This design was run with modified .lib files in place of the original ASAP7 PDK's. Gate delays, capacitances and power were changed (see the excerpt below), so these are not the results of the original ASAP7. The PDK's .lef, .gds and wire RC files are unchanged.

File: src/rtl/motor_timer_pkg.sv
// -----------------------------------------------------------------------------
// motor_timer_pkg
// Shared definitions for the fan/motor timer path.
//   - timer_state_e : 2-bit timer-slot select. The slot mux and the motor FSM
//                     use the same type, so the encodings stay identical.
//   - CNT_W_DEF     : default width of the remaining-seconds counter.
//   - ts_onehot()   : one-hot decode of a slot select (bit0 = slot 1, 000 = off).
// -----------------------------------------------------------------------------
package motor_timer_pkg;

    typedef enum logic [1:0] {
        TS_OFF = 2'b00,
        TS_T1  = 2'b01,
        TS_T2  = 2'b10,
        TS_T3  = 2'b11
    } timer_state_e;

    localparam int CNT_W_DEF = 10;

    // One-hot view of the active slot. Off decodes to all zeros.
    function automatic logic [2:0] ts_onehot(input timer_state_e ts);
        logic [2:0] oh;
        oh = 3'b000;
        case (ts)
            TS_T1:   oh = 3'b001;
            TS_T2:   oh = 3'b010;
            TS_T3:   oh = 3'b100;
            default: oh = 3'b000;
        endcase
        return oh;
    endfunction

endpackage

File: src/rtl/down_counter_ld.sv
// -----------------------------------------------------------------------------
// down_counter_ld
// CNT_W-bit down counter with synchronous load, clear and decrement enable.
// Priority, highest first: i_reset > i_clear > i_load > i_dec.
// The counter does not wrap. A decrement at zero leaves it at zero.
// Ports:
//   i_clk      clock
//   i_reset    synchronous active-high reset (count -> 0)
//   i_clear    synchronous clear (count -> 0)
//   i_load     load i_load_val
//   i_load_val value to load
//   i_dec      decrement by one (saturates at 0)
//   o_count    current count (registered)
//   o_is_one   high when o_count == 1 (decoded from the register)
// -----------------------------------------------------------------------------
module down_counter_ld #(
    parameter int CNT_W = 10
) (
    input  logic             i_clk,
    input  logic             i_reset,
    input  logic             i_clear,
    input  logic             i_load,
    input  logic [CNT_W-1:0] i_load_val,
    input  logic             i_dec,
    output logic [CNT_W-1:0] o_count,
    output logic             o_is_one
);

    logic [CNT_W-1:0] count_q;
    logic [CNT_W-1:0] count_d;

    always_comb begin
        count_d = count_q;
        if (i_clear) begin
            count_d = '0;
        end else if (i_load) begin
            count_d = i_load_val;
        end else if (i_dec && (count_q != '0)) begin
            count_d = count_q - CNT_W'(1);
        end
    end

    always_ff @(posedge i_clk) begin
        if (i_reset) begin
            count_q <= '0;
        end else begin
            count_q <= count_d;
        end
    end

    assign o_count  = count_q;
    assign o_is_one = (count_q == CNT_W'(1));

endmodule

File: src/rtl/motor_timer_ctrl.sv
// -----------------------------------------------------------------------------
// motor_timer_ctrl
// Timer scheduler for the fan/motor PWM path. A debounced button steps through
// the slots OFF -> T1 -> T2 -> T3 -> OFF while the motor runs. Entering a slot
// loads that slot's preset. The preset counts down on 1 s ticks. On expiry the
// block pulses o_timeout for one cycle and returns to OFF.
// Precedence, highest first: reset > motor off > button > tick.
// Every output is a register or a decode of a register.
// Ports:
//   i_clk          clock
//   i_reset        synchronous active-high reset
//   i_btn_timer    one-cycle pulse: request the next timer slot
//   i_tick_1s      one-cycle pulse once per second
//   i_motor_on     level, high while the motor is running
//   o_time_state   slot select (00 off, 01/10/11 slots 1/2/3)
//   o_time_onehot  one-hot of the active slot, bit0 = slot 1
//   o_remaining    seconds left, 0 when off
//   o_timer_active high when a slot is selected
//   o_timeout      one-cycle pulse on countdown expiry
// -----------------------------------------------------------------------------
module motor_timer_ctrl
    import motor_timer_pkg::*;
#(
    parameter int CNT_W  = CNT_W_DEF,
    parameter int T1_SEC = 60,
    parameter int T2_SEC = 180,
    parameter int T3_SEC = 300
) (
    input  logic             i_clk,
    input  logic             i_reset,
    input  logic             i_btn_timer,
    input  logic             i_tick_1s,
    input  logic             i_motor_on,
    output logic [1:0]       o_time_state,
    output logic [2:0]       o_time_onehot,
    output logic [CNT_W-1:0] o_remaining,
    output logic             o_timer_active,
    output logic             o_timeout
);

    // A preset of zero would never expire. A preset that does not fit in
    // CNT_W bits would be truncated. Both are rejected at elaboration.
    localparam int CNT_MAX = (2 ** CNT_W) - 1;

    if ((T1_SEC < 1) || (T1_SEC > CNT_MAX) ||
        (T2_SEC < 1) || (T2_SEC > CNT_MAX) ||
        (T3_SEC < 1) || (T3_SEC > CNT_MAX)) begin : g_bad_preset
        $error("motor_timer_ctrl: presets must lie in 1..2**CNT_W-1");
    end

    timer_state_e     state_q;
    timer_state_e     state_d;
    logic             timeout_q;
    logic             timeout_d;

    logic             cnt_clear;
    logic             cnt_load;
    logic [CNT_W-1:0] cnt_load_val;
    logic             cnt_dec;
    logic [CNT_W-1:0] cnt_value;
    logic             cnt_is_one;

    down_counter_ld #(
        .CNT_W (CNT_W)
    ) u_counter (
        .i_clk      (i_clk),
        .i_reset    (i_reset),
        .i_clear    (cnt_clear),
        .i_load     (cnt_load),
        .i_load_val (cnt_load_val),
        .i_dec      (cnt_dec),
        .o_count    (cnt_value),
        .o_is_one   (cnt_is_one)
    );

    // State register. The timeout pulse is registered here as well, so it
    // lines up with the edge that returns the state to OFF.
    always_ff @(posedge i_clk) begin
        if (i_reset) begin
            state_q   <= TS_OFF;
            timeout_q <= 1'b0;
        end else begin
            state_q   <= state_d;
            timeout_q <= timeout_d;
        end
    end

    // Next-state logic and counter control.
    always_comb begin
        state_d      = state_q;
        timeout_d    = 1'b0;
        cnt_clear    = 1'b0;
        cnt_load     = 1'b0;
        cnt_load_val = '0;
        cnt_dec      = 1'b0;

        if (!i_motor_on) begin
            // With the motor stopped the timer drops to OFF without a timeout.
            state_d   = TS_OFF;
            cnt_clear = 1'b1;
        end else if (i_btn_timer) begin
            // The button wins over a tick in the same cycle. The tick is
            // dropped, even when it would have expired the count.
            case (state_q)
                TS_OFF: begin
                    state_d      = TS_T1;
                    cnt_load     = 1'b1;
                    cnt_load_val = CNT_W'(T1_SEC);
                end
                TS_T1: begin
                    state_d      = TS_T2;
                    cnt_load     = 1'b1;
                    cnt_load_val = CNT_W'(T2_SEC);
                end
                TS_T2: begin
                    state_d      = TS_T3;
                    cnt_load     = 1'b1;
                    cnt_load_val = CNT_W'(T3_SEC);
                end
                default: begin
                    state_d   = TS_OFF;
                    cnt_clear = 1'b1;
                end
            endcase
        end else if (i_tick_1s && (state_q != TS_OFF)) begin
            cnt_dec = 1'b1;
            if (cnt_is_one) begin
                // The last second has elapsed: go to OFF and pulse timeout.
                state_d   = TS_OFF;
                timeout_d = 1'b1;
            end
        end
    end

    // Output decode of the registers only.
    always_comb begin
        o_time_state   = state_q;
        o_time_onehot  = ts_onehot(state_q);
        o_timer_active = (state_q != TS_OFF);
        o_remaining    = cnt_value;
        o_timeout      = timeout_q;
    end

endmodule

File: config.mk
export PLATFORM = asap7
export DESIGN_NAME = motor_timer_ctrl
export DESIGN_NICKNAME = d
export VERILOG_FILES = /design/src/rtl/motor_timer_pkg.sv /design/src/rtl/down_counter_ld.sv /design/src/rtl/motor_timer_ctrl.sv
export SDC_FILE = /design/constraint.sdc
export NUM_CORES = 1
export LEC_CHECK = 0
export BC_NLDM_LIB_FILES = /design/modified/asap7sc7p5t_AO_RVT_FF_nldm_211120.lib /design/modified/asap7sc7p5t_INVBUF_RVT_FF_nldm_220122.lib /design/modified/asap7sc7p5t_OA_RVT_FF_nldm_211120.lib /design/modified/asap7sc7p5t_SIMPLE_RVT_FF_nldm_211120.lib /design/modified/asap7sc7p5t_SEQ_RVT_FF_nldm_220123.lib
export BUFFER_PORTS_ARGS = -buffer_cell BUFx2_ASAP7_75t_R
export CELL_PAD_IN_SITES_DETAIL_PLACEMENT = 1
export CELL_PAD_IN_SITES_GLOBAL_PLACEMENT = 2
export CORE_ASPECT_RATIO = 0.7
export CORE_UTILIZATION = 30
export CORNER = BC
export CTS_CLUSTER_DIAMETER = 50
export DETAILED_ROUTE_END_ITERATION = 10
export PLACE_DENSITY = 0.78
export SKIP_CTS_REPAIR_TIMING = 1
export SLEW_MARGIN = 20
export SYNTH_ARGS = -nofsm -noshare
export SYNTH_HDL_FRONTEND = slang
export SYNTH_SLANG_ARGS = --single-unit
export TNS_END_PERCENT = 10
File: constraint.sdc
# times in ps, capacitances in fF
create_clock -name i_clk -period 170 [get_ports i_clk]
set_clock_uncertainty 15 [all_clocks]
set_input_delay 0 -clock i_clk [delete_from_list [all_inputs] [get_ports i_clk]]
set_output_delay 0 -clock i_clk [all_outputs]
set_load 1 [all_outputs]
File: asap7_excerpts/config.mk
# Some lines of asap7/config.mk
# A value set with ?= is a default, which the design's own settings replace.
export DONT_USE_CELLS          = *x1p*_ASAP7* *xp*_ASAP7*
export DONT_USE_CELLS          += SDF* ICG*
export IO_PLACER_H             ?= M4
export IO_PLACER_V             ?= M5
export MIN_ROUTING_LAYER       ?= M2
export MIN_CLK_ROUTING_LAYER   ?= M4
export MAX_ROUTING_LAYER       ?= M7
File: asap7_excerpts/tech.lef
# Some lines of asap7/lef/asap7_tech_1x_201209.lef
LAYER M2
  TYPE ROUTING ;
  DIRECTION HORIZONTAL ;
  WIDTH 0.018 ;
  PITCH 0.045 0.036 ;
END M2
LAYER M3
  TYPE ROUTING ;
  DIRECTION VERTICAL ;
  PITCH 0.036 ;
  WIDTH 0.018 ;
END M3
LAYER M4
  TYPE ROUTING ;
  DIRECTION HORIZONTAL ;
  PITCH 0.048 ;
  WIDTH 0.024 ;
END M4
LAYER M5
  TYPE ROUTING ;
  DIRECTION VERTICAL ;
  PITCH 0.048 ;
  WIDTH 0.024 ;
END M5
LAYER M6
  TYPE ROUTING ;
  DIRECTION HORIZONTAL ;
  PITCH 0.064 ;
  WIDTH 0.032 ;
END M6
LAYER M7
  TYPE ROUTING ;
  DIRECTION VERTICAL ;
  PITCH 0.064 ;
  WIDTH 0.032 ;
  TYPE ROUTING ;
  DIRECTION VERTICAL ;
END M7
# Some lines of asap7/lef/asap7sc7p5t_28_R_1x_220121a.lef
SITE asap7sc7p5t
  CLASS CORE ;
  SIZE 0.054 BY 0.270 ;
END asap7sc7p5t
File: asap7_excerpts/setRC.tcl
# Some lines of asap7/setRC.tcl
# Resistance in kohm and capacitance in fF, per um of wire. Final timing uses extracted values instead.
set_layer_rc -layer M2 -resistance 4.62311E-02 -capacitance 1.84542E-01
set_layer_rc -layer M3 -resistance 3.63251E-02 -capacitance 1.53955E-01
set_layer_rc -layer M4 -resistance 2.03083E-02 -capacitance 1.89434E-01
set_layer_rc -layer M5 -resistance 1.93005E-02 -capacitance 1.71593E-01
set_layer_rc -layer M6 -resistance 1.18619E-02 -capacitance 1.76146E-01
set_layer_rc -layer M7 -resistance 1.25311E-02 -capacitance 1.47030E-01
set_wire_rc -signal -resistance 3.23151E-02 -capacitance 1.73323E-01
set_wire_rc -clock -resistance 5.13971E-02 -capacitance 1.44549E-01
File: asap7_excerpts/modified/cells.lib
/* modified .lib: these are not the original PDK's values */
/* Excerpt of the modified library that the flow read. Cells: for some kinds of gate, the type with
   the most instances after synthesis of the first run. Some cells of the worst setup path after
   layout of the first run are included. Some of that path's arcs have their delay table, with only
   the index points near the path's slews and loads. The other tables are samples, cut to their
   first index points. All files have the units and conditions of the first. Other cells, attributes
   and tables are omitted. */
/* /design/modified/asap7sc7p5t_AO_RVT_FF_nldm_211120.lib (modified) */
library (asap7sc7p5t_AO_RVT_FF_nldm_211120) {
  delay_model : table_lookup;
  capacitive_load_unit (1,ff);
  leakage_power_unit : "1pW";
  time_unit : "1ps";
  voltage_unit : "1V";
  input_threshold_pct_fall : 50;
  input_threshold_pct_rise : 50;
  nom_voltage : 0.77;
  output_threshold_pct_fall : 50;
  output_threshold_pct_rise : 50;
  slew_lower_threshold_pct_fall : 10;
  slew_lower_threshold_pct_rise : 10;
  slew_upper_threshold_pct_fall : 90;
  slew_upper_threshold_pct_rise : 90;
  lu_table_template (delay_template_7x7_x1) {
    variable_1 : input_net_transition;
    variable_2 : total_output_net_capacitance;
  }
  cell (AOI21x1_ASAP7_75t_R) {
    area : 0.11664;
    leakage_power () {
      value : 69.4816;
    }
    pin (Y) {
      direction : output;
      function : "(!A1 * !B) + (!A2 * !B)";
      max_capacitance : 23.04;
      timing () {
        related_pin : "A1";
        timing_sense : negative_unate;
        timing_type : combinational;
        cell_rise (delay_template_7x7_x1) {
          index_1 ("5, 10");
          index_2 ("0.36, 0.72");
          values ( \
            "6.32623, 7.42463", \
            "7.32285, 8.54394" \
          );
        }
      }
    }
    pin (A1) {
      direction : input;
      capacitance : 1.1902;
    }
    pin (A2) {
      direction : input;
      capacitance : 1.04618;
    }
    pin (B) {
      direction : input;
      capacitance : 1.19196;
    }
  }
}
/* /design/modified/asap7sc7p5t_INVBUF_RVT_FF_nldm_220122.lib (modified) */
library (asap7sc7p5t_INVBUF_RVT_FF_nldm_211120) {
  lu_table_template (delay_template_7x7_x1) {
    variable_1 : input_net_transition;
    variable_2 : total_output_net_capacitance;
  }
  power_lut_template (power_template_7x7_x1) {
    variable_1 : input_transition_time;
    variable_2 : total_output_net_capacitance;
  }
  cell (BUFx6f_ASAP7_75t_R) {
    area : 0.1458;
    leakage_power () {
      value : 166.995;
    }
    pin (Y) {
      direction : output;
      function : "A";
      max_capacitance : 184.32;
      timing () {
        related_pin : "A";
        timing_sense : positive_unate;
        timing_type : combinational;
        cell_rise (delay_template_7x7_x1) {
          index_1 ("5, 10");
          index_2 ("2.88, 5.76");
          values ( \
            "10.5088, 12.1056", \
            "11.9899, 13.5786" \
          );
        }
      }
    }
    pin (A) {
      direction : input;
      capacitance : 1.15985;
    }
  }
  cell (INVx1_ASAP7_75t_R) {
    area : 0.04374;
    leakage_power () {
      value : 30.0069;
    }
    pin (Y) {
      direction : output;
      function : "!A";
      max_capacitance : 46.08;
      timing () {
        related_pin : "A";
        timing_sense : negative_unate;
        timing_type : combinational;
        cell_rise (delay_template_7x7_x1) {
          index_1 ("5, 10, 20");
          index_2 ("0.72, 1.44, 2.88");
          values ( \
            "3.34624, 4.6186, 7.11009", \
            "4.2985, 5.70207, 8.18233", \
            "5.64612, 7.51049, 10.4483" \
          );
        }
      }
      internal_power () {
        related_pin : "A";
        rise_power (power_template_7x7_x1) {
          index_1 ("5, 10, 20");
          index_2 ("0.72, 1.44");
          values ( \
            "0.156114, 0.160783", \
            "0.150311, 0.153121", \
            "0.152338, 0.153436" \
          );
        }
      }
    }
    pin (A) {
      direction : input;
      capacitance : 0.813622;
    }
  }
}
/* /design/modified/asap7sc7p5t_OA_RVT_FF_nldm_211120.lib (modified) */
library (asap7sc7p5t_OA_RVT_FF_nldm_211120) {
  lu_table_template (delay_template_7x7_x1) {
    variable_1 : input_net_transition;
    variable_2 : total_output_net_capacitance;
  }
  cell (OA211x2_ASAP7_75t_R) {
    area : 0.11664;
    leakage_power () {
      value : 96.6856;
    }
    pin (Y) {
      direction : output;
      function : "(A1 * B * C) + (A2 * B * C)";
      max_capacitance : 92.16;
      timing () {
        related_pin : "A2";
        timing_sense : positive_unate;
        timing_type : combinational;
        cell_rise (delay_template_7x7_x1) {
          index_1 ("5, 10");
          index_2 ("1.44, 2.88");
          values ( \
            "14.3724, 16.5803", \
            "15.2858, 17.46" \
          );
        }
      }
    }
    pin (A1) {
      direction : input;
      capacitance : 0.568224;
    }
    pin (A2) {
      direction : input;
      capacitance : 0.59894;
    }
    pin (B) {
      direction : input;
      capacitance : 0.458868;
    }
    pin (C) {
      direction : input;
      capacitance : 0.469624;
    }
  }
}
/* /design/modified/asap7sc7p5t_SIMPLE_RVT_FF_nldm_211120.lib (modified) */
library (asap7sc7p5t_SIMPLE_RVT_FF_nldm_250407) {
  lu_table_template (delay_template_7x7) {
    variable_1 : input_net_transition;
    variable_2 : total_output_net_capacitance;
  }
  power_lut_template (power_template_7x7) {
    variable_1 : input_transition_time;
    variable_2 : total_output_net_capacitance;
  }
  cell (AND3x1_ASAP7_75t_R) {
    area : 0.08748;
    cell_leakage_power : 66.4168;
    leakage_power () {
      value : 66.4168;
    }
    pin (Y) {
      direction : output;
      function : "(A * B * C)";
      max_capacitance : 46.08;
      internal_power () {
        related_pin : "C";
        rise_power (power_template_7x7) {
          index_1 ("5, 10, 20");
          index_2 ("0.72, 1.44");
          values ( \
            "0.648204, 0.665807", \
            "0.62909, 0.646503", \
            "0.611357, 0.622748" \
          );
        }
      }
    }
    pin (A) {
      direction : input;
      capacitance : 0.699055;
    }
    pin (B) {
      direction : input;
      capacitance : 0.655318;
    }
    pin (C) {
      direction : input;
      capacitance : 0.690596;
    }
  }
  cell (AND3x4_ASAP7_75t_R) {
    area : 0.20412;
    pin (Y) {
      direction : output;
      function : "(A * B * C)";
      max_capacitance : 184.32;
      timing () {
        related_pin : "B";
        timing_sense : positive_unate;
        timing_type : combinational;
        cell_rise (delay_template_7x7) {
          index_1 ("20, 40, 80");
          index_2 ("2.88, 5.76");
          values ( \
            "25.1535, 28.3012", \
            "28.6318, 31.8434", \
            "33.3707, 36.6777" \
          );
        }
      }
    }
    pin (A) {
      direction : input;
      capacitance : 1.16123;
    }
    pin (B) {
      direction : input;
      capacitance : 1.11356;
    }
    pin (C) {
      direction : input;
      capacitance : 1.15152;
    }
  }
  cell (AND4x2_ASAP7_75t_R) {
    area : 0.11664;
    pin (Y) {
      direction : output;
      function : "(A * B * C * D)";
      max_capacitance : 92.16;
      timing () {
        related_pin : "A";
        timing_sense : positive_unate;
        timing_type : combinational;
        cell_rise (delay_template_7x7) {
          index_1 ("5, 10, 20");
          index_2 ("1.44, 2.88, 5.76, 11.52");
          values ( \
            "25.5112, 29.0166, 34.7147, 44.3223", \
            "26.7697, 30.2712, 35.9695, 45.5809", \
            "29.5912, 33.0859, 38.7744, 48.3691" \
          );
        }
      }
    }
    pin (A) {
      direction : input;
      capacitance : 0.702827;
    }
    pin (B) {
      direction : input;
      capacitance : 0.656597;
    }
    pin (C) {
      direction : input;
      capacitance : 0.654163;
    }
    pin (D) {
      direction : input;
      capacitance : 0.673135;
    }
  }
  cell (NAND2x1_ASAP7_75t_R) {
    area : 0.08748;
    cell_leakage_power : 51.116;
    leakage_power () {
      value : 51.116;
    }
    pin (Y) {
      direction : output;
      function : "(!A) + (!B)";
      max_capacitance : 46.08;
      timing () {
        related_pin : "A";
        timing_sense : negative_unate;
        timing_type : combinational;
        cell_rise (delay_template_7x7) {
          index_1 ("5, 10, 20");
          index_2 ("0.72, 1.44, 2.88");
          values ( \
            "6.1264, 7.70819, 10.7829", \
            "7.42124, 9.01248, 12.1082", \
            "9.7125, 11.6058, 14.8236" \
          );
        }
      }
    }
    pin (A) {
      direction : input;
      capacitance : 0.949502;
    }
    pin (B) {
      direction : input;
      capacitance : 0.950884;
    }
  }
  cell (NOR2x1_ASAP7_75t_R) {
    area : 0.08748;
    cell_leakage_power : 48.6253;
    leakage_power () {
      value : 48.6253;
    }
    pin (Y) {
      direction : output;
      function : "(!A * !B)";
      max_capacitance : 46.08;
      timing () {
        related_pin : "A";
        timing_sense : negative_unate;
        timing_type : combinational;
        cell_rise (delay_template_7x7) {
          index_1 ("5, 10");
          index_2 ("0.72, 1.44");
          values ( \
            "4.59917, 5.87965", \
            "5.42528, 6.74663" \
          );
        }
      }
    }
    pin (A) {
      direction : input;
      capacitance : 0.926024;
    }
    pin (B) {
      direction : input;
      capacitance : 0.938561;
    }
  }
  cell (OR3x1_ASAP7_75t_R) {
    area : 0.08748;
    cell_leakage_power : 61.1576;
    leakage_power () {
      value : 61.1576;
    }
    pin (Y) {
      direction : output;
      function : "(A) + (B) + (C)";
      max_capacitance : 46.08;
      timing () {
        related_pin : "A";
        timing_sense : positive_unate;
        timing_type : combinational;
        cell_rise (delay_template_7x7) {
          index_1 ("5, 10, 20");
          index_2 ("0.72, 1.44, 2.88");
          values ( \
            "8.38785, 10.1355, 13.4113", \
            "9.56945, 11.3193, 14.6014", \
            "11.1834, 12.9585, 16.2855" \
          );
        }
      }
    }
    pin (A) {
      direction : input;
      capacitance : 0.666769;
    }
    pin (B) {
      direction : input;
      capacitance : 0.625451;
    }
    pin (C) {
      direction : input;
      capacitance : 0.659193;
    }
  }
  cell (XNOR2x2_ASAP7_75t_R) {
    area : 0.16038;
    cell_leakage_power : 84.9008;
    leakage_power () {
      value : 84.9008;
    }
    pin (Y) {
      direction : output;
      function : "(A * B) + (!A * !B)";
      max_capacitance : 92.16;
      timing () {
        related_pin : "B";
        timing_sense : non_unate;
        timing_type : combinational;
        cell_rise (delay_template_7x7) {
          index_1 ("10, 20");
          index_2 ("1.44, 2.88");
          values ( \
            "14.5712, 16.0894", \
            "16.3361, 17.8535" \
          );
        }
      }
    }
    pin (A) {
      direction : input;
      capacitance : 1.19046;
    }
    pin (B) {
      direction : input;
      capacitance : 1.11577;
    }
  }
}
/* /design/modified/asap7sc7p5t_SEQ_RVT_FF_nldm_220123.lib (modified) */
library (asap7sc7p5t_SEQ_RVT_FF_nldm_220123) {
  lu_table_template (delay_template_7x7) {
    variable_1 : input_net_transition;
    variable_2 : total_output_net_capacitance;
  }
  power_lut_template (passive_power_template_7x1) {
    variable_1 : input_transition_time;
  }
  cell (DFFHQNx1_ASAP7_75t_R) {
    area : 0.2916;
    leakage_power () {
      value : 132.614;
    }
    pin (QN) {
      direction : output;
      function : "IQN";
      max_capacitance : 46.08;
      timing () {
        related_pin : "CLK";
        timing_sense : non_unate;
        timing_type : rising_edge;
        cell_rise (delay_template_7x7) {
          index_1 ("20, 40");
          index_2 ("1.44, 2.88, 5.76");
          values ( \
            "36.278, 41.0702, 49.0941", \
            "39.5445, 44.335, 52.358" \
          );
        }
      }
    }
    pin (CLK) {
      direction : input;
      capacitance : 0.626412;
      internal_power () {
        when : "(!D * !QN)";
        fall_power (passive_power_template_7x1) {
          index_1 ("5, 10, 20");
          values ( \
            "1.1971, 1.18744, 1.17884" \
          );
        }
      }
    }
    pin (D) {
      direction : input;
      capacitance : 0.74562;
    }
    ff (IQN,IQNN) {
      clocked_on : "CLK";
      next_state : "!D";
    }
  }
}
# results with the modified .lib
# Use of the excerpt's cells after synthesis of the first run
synth_cell_usage:
  columns: ["lib_cell", "count", "area_um2"]
  rows:
  - ["INVx1", 18, 0.787]
  - ["AND3x1", 14, 1.225]
  - ["DFFHQNx1", 13, 3.791]
  - ["OA211x2", 5, 0.583]
  - ["NAND2x1", 4, 0.350]
  - ["OR3x1", 4, 0.350]
  - ["XNOR2x2", 3, 0.481]
  - ["BUFx6f", 3, 0.437]
  - ["AND4x2", 3, 0.350]
  - ["AOI21x1", 2, 0.233]
  - ["NOR2x1", 2, 0.175]
  - ["AND3x4", 1, 0.204]
  - ["types not in the excerpt (16)", 33, 3.514]
  - ["total", 105, 12.480]

# Worst setup path after layout of the first run, arc by arc
# Extracted parasitics: loads include the wires, and delays are computed at the effective capacitance, not at the whole load.
layout_launch:
  kind: "register to register"
  launch_clk_at_ps: 30.2
layout_path_arcs:
  columns: ["lib_cell", "arc", "edge_in_out", "input_wire_delay_ps", "in_slew_ps", "fanout", "load_cap_fF", "arc_delay_ps", "t_out_ps"]
  rows:
  - ["DFFHQNx1", "CLK to QN", "rise to rise", 0.0, 20.1, 2, 1.77, 37.3, 67.5]
  - ["AND4x2", "A to Y", "rise to rise", 0.2, 17.2, 3, 4.49, 35.2, 102.9]
  - ["AND3x4", "B to Y", "rise to rise", 0.5, 23.7, 3, 3.28, 26.1, 129.6]
  - ["AND4x2", "A to Y", "rise to rise", 0.4, 12.1, 1, 1.16, 26.7, 156.7]
  - ["XNOR2x2", "B to Y", "rise to rise", 0.1, 11.8, 1, 0.66, 14.1, 170.8]
  - ["OA211x2", "A2 to Y", "rise to rise", 0.1, 4.4, 1, 1.37, 14.1, 185.0]
layout_path_end:
  arrival_time_ps: 185.2
  t_required_ps: 179.5
  setup_slack_ps: -5.7

# results with the modified .lib
==> results.ini, run 1 <==
[timing]
tightest_slew_ps = 39.80
slew_viol_final = 0
relSlewSlack_pct = 87.56
fin_ws_ps = -5.680
setup_viol = 3
fmax_mhz = 5692
min_period_over_period_pct = 103.3
period_minus_slack_ps = 175.7
rsz0062_at_grt = true
final_hold_viol_count = 0

[synthesis]
synth-main-ff-cell = DFFHQNx1
ys_top_cells_by_area = DFFHQNx1 30%, AND3x1 9.8%, INVx1 6.3%, AND2x2 5.6%, OA211x2 4.7%
synth-simple-area-share_pct = 38.55
synth_top_cells_by_count = 18 x INVx1, 14 x AND3x1, 13 x DFFHQNx1, 8 x AND2x2, 5 x OA211x2
synthAdderAreaFrac_pct = 0
synth_comb_area_leader = simple AND/OR/NAND/NOR gates
synth_most_common_cell = INVx1
synth_seq_cells = 13
synth_nets = 110
netlist-cell-type-count = 28
synth_top_cell_area_share_pct = 30.37
syn_inst = 105
syn_area_per_cell_um2 = 0.1189
synthArstFlopShare_pct = 0
yosysSeqAreaShare_pct = 30.37
synth_compound_area_share_pct = 13.32
yosysTopAreaCell = DFFHQNx1
synth-xor-area-share_pct = 5.257
yosys_warnings = 1
syn-cell-area_um2 = 12.48

[run_status]
outcome = finished with violations
violations = setup timing

[global_route]
grt_pass1_wl_um = 495
track_usage_pct = 5.566
grt_pass1_vias = 1031
overflow = 0
grt_max_degree = 9

[layout]
nets = 156
drive_gt1_share_pct = 55.33
diodes = 0
stdcell_area_um2 = 17.34
syn2layout_area_growth_pct = 38.91

[run]
cap_violations = 0

[critical_path]
cp-end-kind = flop
path_class = reg -> reg
path_max_fanout = 3
reg2reg_depth = 5
critPathLaunchType = flop
critPathArrivalTime_ps = 185
reg2reg_slack_ps = -6
required_ps = 180

[detailed_routing]
post_drt_wl_per_cell_um = 1.665
vias = 1129
first_iter_violations = 13
vias_per_cell = 6.005
routed_wirelength_um = 313
drt-pass1-iter-count = 2
drc_errors = 0
drtAntennaViolNets = 0

[floorplan]
fp.coreArea_um2 = 39.34
die_h_um = 7.396
rows = 19
initial_utilization_pct = 31.73
die_w_um = 9.709
pin_count = 22
die-area_um2 = 71.81

[clocking]
clk_latency_ps = 31
clock_path_buffers = 2
htree_levels = 1
numCtsBuffers = 3
cts_tree = built
cts-root-buf = BUFx2
clkSinkCount = 13
clkTransAtPathRegs_ps = 20

[power]
ir_drop_mv = 4.027
power_density_nw_per_um2 = 20390
p_leak_nw = 10.29
finalPower_mw = 0.3534

[place]
place_area_um2 = 16.10
gp_congestion = 0.4949
io_buffer_count = 21
hpwl_um = 242.7

[hold_path]
min_path_type = in -> reg
holdPathStages = 6

-- cell usage in the layout, fill, tap and decap left out --
cell type	Yosys	final
INVx2	0	1
AND3x4	1	1
AOI21x1	2	2
AND4x2	3	3
AND4x1	3	3
NAND2x2	1	1
OAI21x1	2	2
DFFHQNx1	13	13
OR3x1	4	4
AO21x1	1	1
AND5x2	0	2
OA21x2	4	4
BUFx2	1	33
OR2x2	1	1
NOR3x1	1	1
NAND2x1	4	4
OA211x2	5	5
AND5x1	3	1
XNOR2x1	1	1
AND2x4	1	1
NOR2x1	2	2
BUFx3	3	18
XNOR2x2	3	3
OR3x2	1	1
INVx1	18	18
AND2x2	8	8
NAND3x2	0	1
AND3x1	14	14
AO32x1	1	1
-- worst max-delay path, stage by stage (launching register included) --
cell and delay [ps]:
DFFHQNx1 37, AND4x2 35, AND3x4 26, AND4x2 27, XNOR2x2 14, OA211x2 14
-- per-layer routing --
layer	wire (µm)	global-route usage (%)
M2	142	12.69
M3	136	10.21
M4	20	2.377
M5	14	1.917
M6	0	0
M7	0	0
-- through the flow --
step / hold WS (ps) / utilization, % / std cells / setup TNS, ps / setup slack [ps]
finish: 0.1260 / 44.07 / 188 / -8.850 / -5.680
global route: 0.4847 / 44.07 / 188 / -22.23 / -6.331
CTS: -31.26 / 41.62 / 179 / -9.435 / -3.166
detailed placement: 3.320 / 40.92 / 175 / -19.73 / -5.806
global placement: 3.294 / 40.92 / 175 / -11.49 / -5.087
floorplan: -8.937 / - / 105 / -92.38 / -19.98
-- area by class of cell --
cell class | count | area (µm²)
clock buffer | 3 | 0.2187
multi-input combinational | 67 | 7.611
tap | 38 | 1.108
sequential | 13 | 3.791
clock inverter | 1 | 0.05832
inverter | 18 | 0.7873
fill | 290 | 22.00
timing repair buffer | 48 | 3.762
-- sequential cells by signal (all words and copies together), names as in the netlist --
name               count
o_timeout              1
o_time_state           2
u_counter.o_count     10
-- cells by family after synthesis --
logic type                count (synthesis)
AOI/OAI and AO/OA                        15
xor gates and xnor gates                  4
buffers and inverters                    25
DFF                                      13
and+or+nand+nor                          48
-- worst paths after layout --
| kind | start | end |
|---|---|---|
| worst max-delay path | u_counter.o_count[3]$_SDFFE_PP0P_ | u_counter.o_count[7]$_SDFFE_PP0P_ |
| worst min register to register | u_counter.o_count[9]$_SDFFE_PP0P_ | u_counter.o_count[9]$_SDFFE_PP0P_ |
| worst min-delay path | i_reset | o_timeout$_SDFF_PP0_ |
| worst max register to register | u_counter.o_count[3]$_SDFFE_PP0P_ | u_counter.o_count[7]$_SDFFE_PP0P_ |
-- where the power goes --
group / switching [mW] / leakage [nW] / internal, mW
logic: 0.0341 / 8.30 / 0.0501
clock network: 0.0475 / 0.114 / 0.0254
registers: 0.00224 / 1.88 / 0.194
total: 0.0838 / 10.3 / 0.270
Note: power is estimated with default switching activity, not from simulation.
==> run 2: changes to the inputs <==
--- a/config.mk
+++ b/config.mk
@@ -15,7 +15,6 @@
 export CTS_CLUSTER_DIAMETER = 50
 export DETAILED_ROUTE_END_ITERATION = 10
 export PLACE_DENSITY = 0.78
-export SKIP_CTS_REPAIR_TIMING = 1
 export SLEW_MARGIN = 20
 export SYNTH_ARGS = -nofsm -noshare
 export SYNTH_HDL_FRONTEND = slang
# results with the modified .lib
==> run 2 against run 1 <==
The flow still finishes with violations (setup timing); register-to-register slack is essentially flat; total power grew 0.44%; critical endpoint unchanged; highest routed layer unchanged; worst hold slack gained 0.54 ps; non-clock buffer count grew 2; utilization grew 0.37 points; sequential share of layout area shrank 0.18 points; setup slack gained 1.2 ps; die area is the same; clock power grew 1%; cell count grew 1.1%; sequential power is essentially flat; via count shrank 1.6%; critical path type unchanged.
==> results.ini, run 2 (synthesis results as in run 1) <==
[floorplan]
rows = 19  ; unchanged
die_w_um = 9.709  ; unchanged
die-area_um2 = 71.81  ; unchanged
fp.coreArea_um2 = 39.34  ; unchanged
pin_count = 22  ; unchanged
die_h_um = 7.396  ; unchanged
initial_utilization_pct = 31.73  ; unchanged

[global_route]
grt_max_degree = 9  ; unchanged
grt_pass1_vias = 1089  ; was 1031
grt_pass1_wl_um = 535  ; was 495 µm
track_usage_pct = 6.074  ; was 5.566%
overflow = 0  ; unchanged

[layout]
syn2layout_area_growth_pct = 40.08  ; was 38.91%
fillers = 290  ; unchanged
mostFrequentLayoutCell = BUFx2  ; unchanged
diodes = 0  ; unchanged
final_cell_mix = 35 x BUFx2, 18 x INVx1, 18 x BUFx3  ; was 33 x BUFx2, 18 x INVx1, 18 x BUFx3
drive_gt1_share_pct = 55.92  ; was 55.33%
largest_reg_flops = 10  ; unchanged
nets = 158  ; was 156

[detailed_routing]
first_iter_violations = 20  ; was 13
drt-pass1-iter-count = 2  ; unchanged
dr_wl_m4_um = 21  ; was 20 µm
drc_errors = 0  ; unchanged
wl_m2_um = 152  ; was 142 µm
vias_per_cell = 5.847  ; was 6.005
drtAntennaViolNets = 0  ; unchanged
routed_wirelength_um = 328  ; was 313 µm
post_drt_wl_per_cell_um = 1.726  ; was 1.665 µm
vias = 1111  ; was 1129
wl_m3_um = 141  ; was 136 µm

[critical_path]
critPathArrivalTime_ps = 186  ; was 185 ps
critPathLaunchType = flop  ; unchanged
path_class = reg -> reg  ; unchanged
path_max_fanout = 3  ; unchanged
cp-end-kind = flop  ; unchanged
required_ps = 182  ; was 180 ps

[run_status]
outcome = finished with violations  ; unchanged
violations = setup timing  ; unchanged

[timing]
final_hold_viol_count = 0  ; unchanged
setup_viol = 4  ; was 3
min_period_over_period_pct = 102.6  ; was 103.3%
period_minus_slack_ps = 174.4  ; was 175.7 ps
slew_viol_final = 0  ; unchanged
rsz0062_at_grt = true  ; unchanged
relSlewSlack_pct = 87.65  ; was 87.56%
hold_slack_ps = 0.6650  ; was 0.1260 ps
fin_ws_ps = -4.436  ; was -5.680 ps
fmax_mhz = 5733  ; was 5692 MHz
tightest_slew_ps = 39.51  ; was 39.80 ps

[clocking]
htree_levels = 1  ; unchanged
clock_path_buffers = 2  ; unchanged
cts_tree = built  ; unchanged
cts-root-buf = BUFx2  ; unchanged
clk_latency_ps = 31  ; about the same
clkTransAtPathRegs_ps = 21  ; was 20 ps
clkSinkCount = 13  ; unchanged
numCtsBuffers = 3  ; unchanged

[power]
pwr-share-clk_pct = 20.7  ; was 20.6%
seqPwrFrac_pct = 55.3  ; was 55.6%
power_density_nw_per_um2 = 20310  ; was 20390 nW/µm²
netSwitchingFraction_pct = 23.97  ; was 23.71%
ir_drop_mv = 4.121  ; was 4.027 mV
p_switching_mw = 0.08508  ; was 0.08380 mW
p_int_mw = 0.2699  ; was 0.2696 mW
p_leak_nw = 10.36  ; was 10.29 nW
p_comb_share_pct = 24.0  ; was 23.8%

[place]
gp_congestion = 0.4949  ; unchanged
io_buffer_count = 21  ; unchanged
hpwl_um = 242.7  ; unchanged
preCtsSetupSlack_ps = -5.806  ; unchanged

[run]
cap_violations = 0  ; unchanged

[hold_path]
min_path_type = in -> reg  ; unchanged

-- run 2: cell types whose count changed in the layout (fill, tap and decap cells not counted) --
| cell | delta |
|---|---|
| BUFx2 | +2 |
-- run 2: power groups by stage --
stage                     Clock [mW]  Combinational [mW]  Sequential (mW)
final                         0.0736              0.0850            0.196
after global routing          0.0799              0.0876            0.196
after CTS                     0.0741              0.0826            0.196
after detailed placement           0              0.0755            0.203
after global placement             0              0.0751            0.203
after floorplan                    0              0.0551            0.205
-- run 2: critical path, cell delays in order (launching register included) --
cell and delay [ps]:
DFFHQNx1 38, AND4x2 35, AND3x4 26, AND4x2 27, XNOR2x2 14, OA211x2 14
-- run 2: final timing paths --
check | start | end | slack [ps] | cells past startpoint
max | u_counter.o_count[0]$_SDFFE_PP0P_ | u_counter.o_count[7]$_SDFFE_PP0P_ | -4 | 5
min | i_reset | o_timeout$_SDFF_PP0_ | 0.7 | 6
max reg2reg | u_counter.o_count[0]$_SDFFE_PP0P_ | u_counter.o_count[7]$_SDFFE_PP0P_ | -4 | 5
min reg2reg | u_counter.o_count[9]$_SDFFE_PP0P_ | u_counter.o_count[9]$_SDFFE_PP0P_ | 32 | 2
-- run 2: layout make-up --
type                    instances  area (µm²)  area share (%)
clock buffers                   3      0.2187           1.251
clock inverters                 1     0.05832          0.3336
inverters                      18      0.7873           4.504
multi-input cells              67       7.611           43.54
flip-flops and latches         13       3.791           21.68
well taps                      38       1.108           6.339
repair buffers                 50       3.907           22.35
-- run 2: metrics by stage --
step                      TNS (ps)  instances  utilization, %  cell area (µm²)  power (mW)
final                       -6.649        190           44.44            17.48      0.3550
after global routing        -27.66        190           44.44            17.48      0.3640
after CTS                   -1.547        190           44.11            17.35      0.3531
after detailed placement    -19.73        175           40.92            16.10      0.2790
after global placement      -11.49        175           40.92            16.10      0.2785
after floorplan             -92.38        105               -            12.66      0.2597
-- run 2: layer usage --
layer / part of all wire, % / track usage [%]
M2: 46 / 14.16
M3: 43 / 11.34
M4: 6.4 / 2.211
M5: 3.7 / 1.853
M6: 0 / 0
M7: 0 / 0
-- run 2: timing repair --
item / 4_1_cts / 5_1_grt
setup buffers: 0 / 0
pin swaps: 5 / 7
gates resized for setup: 1 / 1
hold buffers: 11 / 0
endpoints found under the hold margin: 9 / 0
setup endpoints to repair: 4 / 8
==> run 3: changes to the inputs <==
--- a/config.mk
+++ b/config.mk
@@ -14,9 +14,10 @@
 export CORNER = BC
 export CTS_CLUSTER_DIAMETER = 50
 export DETAILED_ROUTE_END_ITERATION = 10
-export PLACE_DENSITY = 0.78
+export PLACE_DENSITY = 0.84
+export SETUP_SLACK_MARGIN = 40.0
 export SLEW_MARGIN = 20
 export SYNTH_ARGS = -nofsm -noshare
 export SYNTH_HDL_FRONTEND = slang
 export SYNTH_SLANG_ARGS = --single-unit
-export TNS_END_PERCENT = 10
+export TNS_END_PERCENT = 20
# results with the modified .lib
==> run 3 against run 2 <==
The flow still finishes with violations (setup timing); sequential cell count unchanged; global-route usage down 0.10 points; total power up 3.6%; critical path depth is the same; clock power grew 15%; clock-buffer cell count rose by 1; sequential power barely moved; worst hold slack better by 1.4 ps; die area unchanged; combinational power up 1%; wire length unchanged; non-clock buffer count rose by 3; critical path type unchanged; critical endpoint unchanged; largest cell class unchanged.
==> results.ini, run 3 (synthesis results as in run 1) <==
[run_status]
outcome = finished with violations  ; unchanged
violations = setup timing  ; unchanged

[layout]
ff_latch_area_um2 = 3.791  ; unchanged
multi_input_area_um2 = 7.713  ; was 7.611 µm²
mostFrequentLayoutCell = BUFx2  ; unchanged
nets = 161  ; was 158
syn2layout_area_growth_pct = 44.98  ; was 40.08%
largest_reg_flops = 10  ; unchanged
fillers = 273  ; was 290
fin_cells = 193  ; was 190
final_cell_mix = 33 x BUFx2, 21 x BUFx3, 16 x INVx1  ; was 35 x BUFx2, 18 x INVx1, 18 x BUFx3
diodes = 0  ; unchanged
drive_gt1_share_pct = 58.06  ; was 55.92%

[critical_path]
critical_path.cell_chain = AND4x2 > AND3x4 > AND4x2 > XNOR2x2 > OA211x2  ; unchanged
required_ps = 179  ; was 182 ps
critPathSlowestCell = DFFHQNx1  ; unchanged
critPathArrivalTime_ps = 182  ; was 186 ps
crit_top_cell = AND4x2  ; unchanged
r2r_start = u_counter.o_count[0]$_SDFFE_PP0P_  ; unchanged
crit_end = u_counter.o_count[7]$_SDFFE_PP0P_  ; unchanged
startpoint = u_counter.o_count[0]$_SDFFE_PP0P_  ; unchanged
path_class = reg -> reg  ; unchanged
critPathMaxStageDelay_ps = 37  ; was 38 ps
critPathLaunchType = flop  ; unchanged
path_max_fanout = 4  ; was 3
reg2reg_depth = 5  ; unchanged
cp-end-kind = flop  ; unchanged
reg2reg_slack_ps = -4  ; about the same
r2r-end = u_counter.o_count[7]$_SDFFE_PP0P_  ; unchanged

[clocking]
clkTransAtPathRegs_ps = 19  ; was 21 ps
clkSinkCount = 13  ; unchanged
clock_path_buffers = 2  ; unchanged
numCtsBuffers = 3  ; unchanged
clk_latency_ps = 30  ; was 31 ps
cts_tree = built  ; unchanged
htree_levels = 1  ; unchanged
cts-root-buf = BUFx2  ; unchanged

[timing]
slew_viol_final = 0  ; unchanged
period_minus_slack_ps = 173.6  ; was 174.4 ps
fin_ws_ps = -3.566  ; was -4.436 ps
rsz0062_at_grt = true  ; unchanged
min_period_over_period_pct = 102.1  ; was 102.6%
relSlewSlack_pct = 88.61  ; was 87.65%
fmax_mhz = 5762  ; was 5733 MHz
final_hold_viol_count = 0  ; unchanged
setup_viol = 5  ; was 4
tightest_slew_ps = 36.46  ; was 39.51 ps
finalSetupTns_ps = -9.659  ; was -6.649 ps
hold_slack_ps = 2.097  ; was 0.6650 ps

[power]
p_leak_nw = 10.96  ; was 10.36 nW
ir_drop_mv = 4.265  ; was 4.121 mV
power_density_nw_per_um2 = 20320  ; was 20310 nW/µm²
finalPower_mw = 0.3677  ; was 0.3550 mW

[detailed_routing]
drt-pass1-iter-count = 4  ; was 2
vias_per_cell = 5.927  ; was 5.847
first_iter_violations = 6  ; was 20
drc_errors = 0  ; unchanged
vias = 1144  ; was 1111
routed_wirelength_um = 328  ; unchanged
drtAntennaViolNets = 0  ; unchanged
post_drt_wl_per_cell_um = 1.699  ; was 1.726 µm

[global_route]
overflow = 0  ; unchanged
use_m3_pct = 11.81  ; was 11.34%
grt_pass1_vias = 1099  ; was 1089
track_usage_pct = 5.973  ; was 6.074%
m2_usage_pct = 13.23  ; was 14.16%
grt_pass1_wl_um = 528  ; was 535 µm
grt_max_degree = 8  ; was 9
grtUsagem4_pct = 1.769  ; was 2.211%
grt.busiest_layer = M2  ; unchanged

[run]
cap_violations = 0  ; unchanged

[floorplan]
initial_utilization_pct = 31.73  ; unchanged
die_h_um = 7.396  ; unchanged
rows = 19  ; unchanged
pin_count = 22  ; unchanged
fp.coreArea_um2 = 39.34  ; unchanged
die_w_um = 9.709  ; unchanged
die-area_um2 = 71.81  ; unchanged

[hold_path]
min_path_type = in -> reg  ; unchanged
holdPathStages = 6  ; unchanged

[place]
io_buffer_count = 21  ; unchanged
dp.cells = 176  ; was 175
hpwl_um = 244.4  ; was 242.7 µm
gp_congestion = 0.5048  ; was 0.4949
preCtsSetupSlack_ps = -6.456  ; was -5.806 ps

run 3: worst min-delay path by stage:
| stage | start | endpoint | slack, ps |
|---|---|---|---|
| floorplan | i_reset | o_timeout$_SDFF_PP0_ | -9 |
| global placement | i_reset | o_timeout$_SDFF_PP0_ | 3 |
| detailed placement | i_reset | o_timeout$_SDFF_PP0_ | 3 |
| CTS | i_reset | o_timeout$_SDFF_PP0_ | 0.3 |
| global route | i_reset | o_timeout$_SDFF_PP0_ | 2 |
| finish | i_reset | o_timeout$_SDFF_PP0_ | 2 |
run 3: critical path, delay by kind of cell (launching register included):
kind	cells	cell delay, ps
xor gates and xnor gates	1	14
DFF	1	37
AOI/OAI and AO/OA	1	13
and+or+nand+nor	3	87
run 3: per-layer routing:
layer,wire [µm],up-vias
M1,-,452
M2,145,622
M3,146,49
M4,18,21
M5,18,0
M6,0,0
M7,0,-
run 3: per-stage QoR:
| stage | area, µm² | utilization [%] |
|---|---|---|
| after floorplan | 12.66 | - |
| after CTS | 17.88 | 45.44 |
| final | 18.09 | 46.00 |
| after global routing | 18.09 | 46.00 |
| after global placement | 16.18 | 41.14 |
| after detailed placement | 16.18 | 41.14 |
run 3: layout make-up:
type | count | share of cell area, %
tap | 38 | 6.124
sequential | 13 | 20.95
multi-input combinational | 67 | 42.63
timing repair buffer | 53 | 23.85
inverter | 18 | 4.593
clock buffer | 4 | 1.853
run 3: where the power goes:
part	total [mW]	leakage (nW)	switching (mW)	internal (mW)
clock network	0.0850	0.146	0.0446	0.0404
registers	0.197	1.88	0.00228	0.194
logic	0.0861	8.93	0.0348	0.0513
run 3: repair_timing:
| item | 4_1_cts | 5_1_grt |
|---|---|---|
| hold buffers | 10 | 0 |
| hold endpoints to repair | 10 | 0 |
| pin swaps | 11 | 4 |
| resized for setup | 6 | 3 |
| setup buffers | 2 | 1 |
| setup endpoints to repair | 15 | 15 |
